## src/rtl/instr_sequencer.sv

```systemverilog
// instr_sequencer: 4-entry prefetch FIFO feeding a four-step instruction sequencer.
// An LDI word consumes the following stream word as its immediate operand.
// Optional HALT opcode (110) support is compiled in when INSTR_SEQ_HALT_EN is defined.
module instr_sequencer #(
   parameter int unsigned DEPTH  = 4,
   parameter logic [2:0]  LDI_OP = 3'b101
) (
   input  logic       clk,
   input  logic       resetn,
   input  logic       run,
   input  logic [8:0] instr_data,
   input  logic       instr_valid,
   output logic       instr_ready,
   output logic [8:0] in,
   output logic [1:0] cont,
   output logic [8:0] immediate,
   output logic       busy,
   output logic       done
`ifdef INSTR_SEQ_HALT_EN
   ,
   output logic       halted
`endif
);

   localparam int unsigned AW = (DEPTH > 1) ? $clog2(DEPTH) : 1;

`ifdef INSTR_SEQ_HALT_EN
   localparam logic [2:0] HALT_OP = 3'b110;
   typedef enum logic [1:0] {StIdle, StWaitImm, StExec, StHalt} state_e;
`else
   typedef enum logic [1:0] {StIdle, StWaitImm, StExec} state_e;
`endif

   // Prefetch FIFO storage and bookkeeping
   logic [8:0]    r_mem [DEPTH];
   logic [AW-1:0] r_wptr;
   logic [AW-1:0] r_rptr;
   logic [AW:0]   r_count;

   logic          w_full;
   logic          w_empty;
   logic          w_push;
   logic          w_pop;
   logic [8:0]    w_head;

   // Sequencer state and registered outputs
   state_e        r_state;
   state_e        w_state_d;
   logic [8:0]    r_in;
   logic [8:0]    w_in_d;
   logic [1:0]    r_cont;
   logic [1:0]    w_cont_d;
   logic [8:0]    r_imm;
   logic [8:0]    w_imm_d;
   logic          w_issue;

   assign w_full      = (r_count == (AW+1)'(DEPTH));
   assign w_empty     = (r_count == '0);
   // Ready depends only on the stored count, so a same-cycle pop never frees a full FIFO.
   assign instr_ready = ~w_full;
   assign w_push      = instr_valid & ~w_full;
   assign w_head      = r_mem[r_rptr];

   // FIFO data array; no reset needed since count gates every read
   always_ff @(posedge clk) begin
      if (w_push) begin
         r_mem[r_wptr] <= instr_data;
      end
   end

   // FIFO pointers and occupancy; pointers wrap naturally because DEPTH is a power of two
   always_ff @(posedge clk) begin
      if (resetn) begin
         r_wptr  <= '0;
         r_rptr  <= '0;
         r_count <= '0;
      end else begin
         if (w_push) begin
            r_wptr <= r_wptr + 1'b1;
         end
         if (w_pop) begin
            r_rptr <= r_rptr + 1'b1;
         end
         if (w_push && !w_pop) begin
            r_count <= r_count + 1'b1;
         end else if (!w_push && w_pop) begin
            r_count <= r_count - 1'b1;
         end
      end
   end

   // Sequencer state register and registered outputs
   always_ff @(posedge clk) begin
      if (resetn) begin
         r_state <= StIdle;
         r_in    <= '0;
         r_cont  <= 2'b00;
         r_imm   <= '0;
      end else begin
         r_state <= w_state_d;
         r_in    <= w_in_d;
         r_cont  <= w_cont_d;
         r_imm   <= w_imm_d;
      end
   end

   // Next-state logic: step counting, immediate fetch and instruction issue
   always_comb begin
      w_state_d = r_state;
      w_in_d    = r_in;
      w_cont_d  = r_cont;
      w_imm_d   = r_imm;
      w_pop     = 1'b0;
      w_issue   = 1'b0;

      unique case (r_state)
         StIdle: begin
            w_cont_d = 2'b00;
            w_issue  = run & ~w_empty;
         end
         StWaitImm: begin
            // The immediate is taken regardless of run so an LDI never stalls half-issued.
            if (!w_empty) begin
               w_pop     = 1'b1;
               w_imm_d   = w_head;
               w_state_d = StExec;
               w_cont_d  = 2'b00;
            end
         end
         StExec: begin
            if (r_cont == 2'b11) begin
               w_issue = run & ~w_empty;
               if (!w_issue) begin
                  w_state_d = StIdle;
                  w_cont_d  = 2'b00;
               end
            end else begin
               w_cont_d = r_cont + 2'd1;
            end
         end
`ifdef INSTR_SEQ_HALT_EN
         StHalt: begin
            w_cont_d = 2'b00;
         end
`endif
         default: begin
            w_state_d = StIdle;
            w_cont_d  = 2'b00;
         end
      endcase

      // Shared issue path for IDLE and the back-to-back wrap out of step 11
      if (w_issue) begin
         w_pop    = 1'b1;
         w_in_d   = w_head;
         w_cont_d = 2'b00;
         if (w_head[8:6] == LDI_OP) begin
            w_state_d = StWaitImm;
`ifdef INSTR_SEQ_HALT_EN
         end else if (w_head[8:6] == HALT_OP) begin
            w_state_d = StHalt;
`endif
         end else begin
            w_state_d = StExec;
         end
      end
   end

   assign in        = r_in;
   assign cont      = r_cont;
   assign immediate = r_imm;
   assign busy      = (r_state != StIdle);
   assign done      = (r_state == StExec) && (r_cont == 2'b11);
`ifdef INSTR_SEQ_HALT_EN
   assign halted    = (r_state == StHalt);
`endif

endmodule

```

## config.mk

```make
export PLATFORM = ihp-sg13g2
export DESIGN_NAME = instr_sequencer
export DESIGN_NICKNAME = d
export VERILOG_FILES = /design/src/rtl/instr_sequencer.sv
export SDC_FILE = /design/constraint.sdc
export NUM_CORES = 1
export LEC_CHECK = 0
export BUFFER_PORTS_ARGS = -buffer_cell sg13g2_buf_2
export CORE_ASPECT_RATIO = 0.7
export CORE_MARGIN = 35
export CORE_UTILIZATION = 52
export CTS_CLUSTER_SIZE = 8
export DETAILED_ROUTE_END_ITERATION = 12
export PLACE_DENSITY = 0.77
export SKIP_CTS_REPAIR_TIMING = 1
export SYNTH_ARGS = -nofsm -noshare
export SYNTH_HDL_FRONTEND = slang
export SYNTH_SLANG_ARGS = --single-unit
```

## constraint.sdc

```tcl
create_clock -name clk -period 1.1 [get_ports clk]
set_clock_uncertainty 0.15 [all_clocks]
set_input_delay 0.11 -clock clk [delete_from_list [all_inputs] [get_ports clk]]
set_output_delay 0.11 -clock clk [all_outputs]
set_load 0.05 [all_outputs]
```

==> run metrics, run 1 <==
CTS max path bufs=2; Synth top area share=58.6%; Syn. warnings=1; CTS buffer count=17; initial core utilization=54.4%; IO Port Bufs=35; Final Worst Setup Slack=-0.162 ns; drc violations=0; H-tree lvl count=4; drt pass-1 iters=4; Internal=about 6.4 mW; failing checks=max-fanout violations, negative setup slack; Slew @ Worst Pin=0.207 ns; Worst path max stage delay=0.20 ns; worst r2r src=r_count[0]; net switching share of the total power=about 23%; Via density=approximately 5.2; worst-path cell chain=buf_1 > or3_2 > nand3_1 > a21o_1 > buf_8 > nand2_1 > a21oi_2; mean area per synthesized cell=22.5 sq um; prevailing post-synth register cell=dfrbpq_1; core area=10300 sq um; final hold viol count=0; Synth area leaders=dfrbpq_1, mux2_1, mux4_1; Cell variety after synth=34; Final GP Congestion=0.508; share of post-route cells with drive strength above 1=between 30% and 40%; WP buf/inv=2; Tmin final=roughly 1.3 ns; flip-flop and latch count after synthesis=67; RSZ-0062 raised after global routing=yes; die width=slightly below 200 microns; r2r setup slk=-0.16 ns; CP arrival=1.32 ns; Die H=157 microns; Synth Instances=249; Initial DRC Count=121; Slew headroom=roughly 92%; post-synthesis sequential area ratio=58.6%; antenna violations before repair=0; post-route ant nets=0; fmax=0.792 GHz; Net Switching=1.88 mW; Slowest cell on crit path=or3_2; Layout area overhead=37.8%; row cnt=22; crit end category=flop; Tap Count=0; max-fanout violation count=1; first-pass GRT wire length=14900 microns; DIE AREA=30400 sq um; combinational share of power=24.0%; routed len/inst=24.2 microns; Hold Slack=around 0.034 ns; Worst Setup SP=r_count[0]; Clock Tree Root=buf_4; fin nets=433; Worst Hold Class=input port to flop; hold path startpoint=instr_valid; dpl ws=-0.0702 ns; Max rail drop VDD=17.9 mV; vias in the first global route=2360; worst-path fanout max=8; GRT Overall Usage=between 4 and 5%; pin count of the biggest net entering global routing=17; clock latency on the worst-skew pair=0.33 ns; Setup CP Type=flop to flop; drt total wl=10500 microns; # IOs=36; Top delay family on crit path=simple AND/OR/NAND/NOR gates; total congestion overflow=0; Cell Pwr Density=1070 nW/um^2; Critical Path RT=roughly 1.2 ns; Leak Pwr=227 nW; clock group share of total power=22.5%; cell taking the most area after synthesis=dfrbpq_1; maxcap violations=0; CTS sink count=67; CTS tree=done; post-route clock period utilization=115%; max-slew violation count=0; Sequential Power Share=53.5%; mapped cell area=5600 sq um; status=complete, but fails checks; Vias=2268; TNS Setup=-3.55 ns; HPWL Detailed=7430 microns; Worst setup SP type=flop; Worst-path clk slew=0.03 ns; Inserted Diodes=0; Setup Viol. Count Final=67
==> tightest hold or removal path: cells and delay by family <==
| family | cells | cell delay (ns) |
|---|---|---|
| AOI/OAI and AO/OA | 1 | 0.05 |
| buffers and inverters | 3 | 0.21 |
| and+or+nand+nor | 1 | 0.03 |
| xor gates and xnor gates | 1 | 0.09 |
==> power groups by stage <==
stage / sequential, mW / clock (mW) / combinational, mW
after detailed placement: 4.43 / 0 / 1.67
after global placement: 4.41 / 0 / 1.65
after global routing: 4.45 / 1.99 / 2.12
after CTS: 4.39 / 1.88 / 1.68
after floorplan: 4.48 / 0 / 1.19
final: 4.41 / 1.86 / 1.98
==> area by class of cell <==
type | instances | area [sq um]
Multi-Input combinational cell | 163 | 2280
Tie cell | 67 | 486
Inverter | 5 | 29.0
Timing Repair Buffer | 99 | 1140
Clock buffer | 19 | 406
Clock inverter | 13 | 70.8
Fill cell | 401 | 2580
Sequential cell | 67 | 3300
==> through the flow <==
step | power [mW] | utilization, % | std cells | cell area (sq um)
after global placement | 6.06 | 64.2 | 378 | 6610
after global routing | 8.55 | 74.9 | 433 | 7710
after floorplan | 5.68 | - | 315 | 6110
after CTS | 7.96 | 68.9 | 410 | 7090
final | 8.24 | 74.9 | 433 | 7710
after detailed placement | 6.10 | 64.2 | 378 | 6610
==> cell families (layout without fill, tap and decap cells) <==
family / count (synthesis) / count (layout) / share of synthesized area [%]
muxes: 46 / 46 / 18.1
xor gates and xnor gates: 5 / 5 / 1.30
other: 1 / 67 / 0.130
buffers and inverters: 18 / 136 / 4.05
and+or+nand+nor: 80 / 80 / 12.2
DFF: 67 / 67 / 58.6
AOI/OAI and AO/OA: 32 / 32 / 5.60
==> layout by cell type, fill, tap and decap left out, types with 2 or more instances in the layout <==
master / instances
tiehi: 67
nor2_2: 4
mux4_1: 9
dfrbpq_2: 8
nand3b_1: 3
nor2_1: 8
nand2_2: 21
buf_1: 31
a22oi_1: 2
o21ai_1: 2
buf_2: 41
nor2b_1: 5
inv_1: 17
mux2_1: 37
xnor2_1: 3
or2_1: 2
a21oi_1: 7
dfrbpq_1: 59
nor3_2: 3
buf_8: 29
nand3_1: 2
nand2b_1: 4
buf_4: 5
nor4_2: 2
nand2_1: 22
a21oi_2: 19
xor2_1: 2
dlygate4sd3_1: 12
==> final timing paths <==
| kind | depth (start not counted) | endpoint |
|---|---|---|
| setup / recovery | 7 | in[7] |
| hold / removal | 6 | r_wptr[0] |
| setup reg to reg | 7 | in[7] |
| hold reg to reg | 2 | immediate[5] |
==> registers in the layout (all words and copies together) (netlist names), named ones only <==
name / count
cont: 2
r_state: 2
r_rptr: 2
in: 9
r_count: 3
immediate: 9
r_mem: 36
r_wptr: 2
==> routing by layer <==
layer   track usage, %  wire length, microns  up-vias
Metal5               0                     0        -
Metal1               -                     -     1213
Metal4               0                    80        0
Metal2            9.89                  5520     1041
Metal3            7.88                  4880       14
==> cells in the mapped netlist (2+ instances only) <==
cell type,n
nand2b_1,4
xnor2_1,3
buf_2,3
or2_1,2
nand3b_1,3
nor2_1,11
inv_1,5
mux2_1,37
buf_1,3
o21ai_1,2
buf_8,2
a21oi_1,24
nand3_1,2
mux4_1,9
buf_4,4
xor2_1,2
a21oi_2,2
nand2_1,42
dfrbpq_1,67
a22oi_1,2
nor3_2,2
nor2b_1,6
Note: power is estimated with default switching activity, not from simulation.
==> run 2: changes to the inputs <==
ABC_AREA = 1   (was default)
==> run metrics, run 2 <==
most common cell in the netlist=o21ai_1; Setup CP Type=flop to flop; Metal2 Use GR=between 10% and 20%; Max rail drop VDD=16.8 mV; failing checks=max-fanout violations, negative setup slack; post-route ant nets=0; Slew headroom=roughly nine tenths; fmax=roughly 0.83 GHz; Clock Tree Root=buf_4; Vias=2906; Layout area overhead=43.0%; worst-path fanout max=8; routed len/inst=21.3 microns; Worst path max stage delay=between 0.15 and 0.2 ns; Worst Hold Class=input port to flop; drt total wl=12000 microns; mapped cell area=5630 sq um; Synth top area share=58.3%; Initial DRC Count=about 180; Cell Pwr Density=between 1000 and 1500 nW/um^2; Metal3 usage=8.01%; flip-flop and latch count after synthesis=67; max-fanout violation count=1; Tmin final=~1.2 ns; HPWL Detailed=8750 microns; final hold viol count=0; FILL cells=between 400 and 500; total congestion overflow=0; Critical Path RT=about 1.1 ns; row cnt=22; Critical Path Stages=7; clock latency on the worst-skew pair=0.33 ns; GR peak layer=Metal2; Via density=5.16; drt pass-1 iters=4; maxcap violations=0; Tap Count=0; CTS max path bufs=2; vias in the first global route=2724; Syn. warnings=1; Worst-path clk slew=0.03 ns; core area=10300 sq um; CP arrival=1.25 ns; Final GP Congestion=0.494; drc violations=0; crit end category=flop; max-slew violation count=0; CTS buffer count=17; r2r setup slk=-0.11 ns; Worst setup SP type=flop; most frequent cells after synthesis=o21ai_1, dfrbpq_1, nand2_1; CTS sink count=67; Synth area leaders=dfrbpq_1, o21ai_1, nand2_1; die width=a little under 200 microns; GR Util Metal4=0%; Top delay family on crit path=buffers and inverters; initial core utilization=54.7%; max reg flops=36; Cell variety after synth=20; share of post-route cells with drive strength above 1=approximately 27%; TNS Setup=-4.31 ns; Setup Viol. Count Final=63; worst-path cell chain=nor2_2 > a21oi_2 > buf_1 > nand3_1 > buf_8 > buf_16 > o21ai_1; post-route clock period utilization=110%; Final Worst Setup Slack=-0.107 ns; Slowest cell on crit path=dfrbpq_2; Biggest register=r_mem; # IOs=36; antenna violations before repair=0; status=complete, but fails checks; worst-case reg-to-reg path depth=7; DIE AREA=approximately 31000 sq um; Inserted Diodes=0; first-pass GRT wire length=16900 microns; prevailing post-synth register cell=dfrbpq_1; most common cell after layout, fill and taps aside=o21ai_1; commonest non-fill, non-tap cells in the layout=o21ai_1, tiehi, dfrbpq_1; Slew @ Worst Pin=0.206 ns; WP buf/inv=3; Die H=157 microns; Synth Instances=352; pin count of the biggest net entering global routing=17; fin nets=565; CTS tree=done; post-synthesis sequential area ratio=between 50 and 60%; IO Port Bufs=35; RSZ-0062 raised after global routing=yes; hold depth=6; Leak Pwr=207 nW; mean area per synthesized cell=~16 sq um; H-tree lvl count=4; cell taking the most area after synthesis=dfrbpq_1; total power=8.67 mW; GRT Overall Usage=4.88%
==> run 2: cell count changes after synthesis, sizes merged, moves of 9 or more <==
| cell | before | now |
|---|---|---|
| mux2 | 37 | 0 |
| nand2 | 43 | 66 |
| a21oi | 26 | 46 |
| o21ai | 2 | 77 |
| inv | 5 | 45 |
| mux4 | 9 | 0 |
==> run 2: worst paths after layout <==
path | startpoint | to
max | r_count[0] | r_mem[2][7]
min | instr_valid | r_wptr[0]
max reg2reg | r_count[0] | r_mem[2][7]
min reg2reg | r_mem[0][0] | r_mem[0][0]
==> run 2: routing by layer <==
| layer | vias to the layer above | wire (microns) |
|---|---|---|
| Metal4 | 0 | 265 |
| Metal3 | 68 | 4900 |
| Metal1 | 1555 | - |
| Metal5 | - | 0 |
| Metal2 | 1283 | 6840 |
==> run 2: worst reg2reg max path: stages, from the launching register on <==
cell      delay (ns)
dfrbpq_2        0.19
nor2_2          0.07
a21oi_2         0.14
buf_1           0.10
nand3_1         0.12
buf_8           0.13
buf_16          0.08
o21ai_1         0.09
==> run 2: kinds of logic (layout without fill, tap and decap cells) <==
| group | Yosys count | count (layout) | synth area share, % |
|---|---|---|---|
| simple gates | 101 | 101 | 14.3 |
| flops | 67 | 67 | 58.3 |
| other cells | 1 | 67 | 0.129 |
| buf+inv | 60 | 205 | 7.25 |
| compound gates | 123 | 123 | 20.0 |
==> run 2: stage by stage <==
stage	cells	setup slack (ns)	hold slack, ns	util, %	cell area [sq um]
2_1_floorplan	418	-0.0658	0.0127	-	6140
3_3_place_gp	500	-0.0277	0.128	67.0	6900
3_5_place_dp	500	-0.0880	0.131	67.0	6900
4_1_cts	530	-0.144	-0.148	71.5	7360
5_1_grt	563	-0.211	0.00821	78.2	8050
6_report	563	-0.107	0.00677	78.2	8050
==> run 2: where the power goes <==
part	switching [mW]	total [mW]	internal (mW)
clock network	0.712	1.84	1.13
logic	1.31	2.24	0.929
registers	0.283	4.59	4.31
==> run 2: layout make-up <==
type / instances / area (sq um) / share of cell area, %
Multi-Input combinational cell: 224 / 2070 / 25.7
Clock inverter: 13 / 70.8 / 0.879
Tie cell: 67 / 486 / 6.04
Inverter: 45 / 279 / 3.47
Clock buffer: 17 / 392 / 4.87
Sequential cell: 67 / 3290 / 40.9
Timing Repair Buffer: 130 / 1450 / 18.1
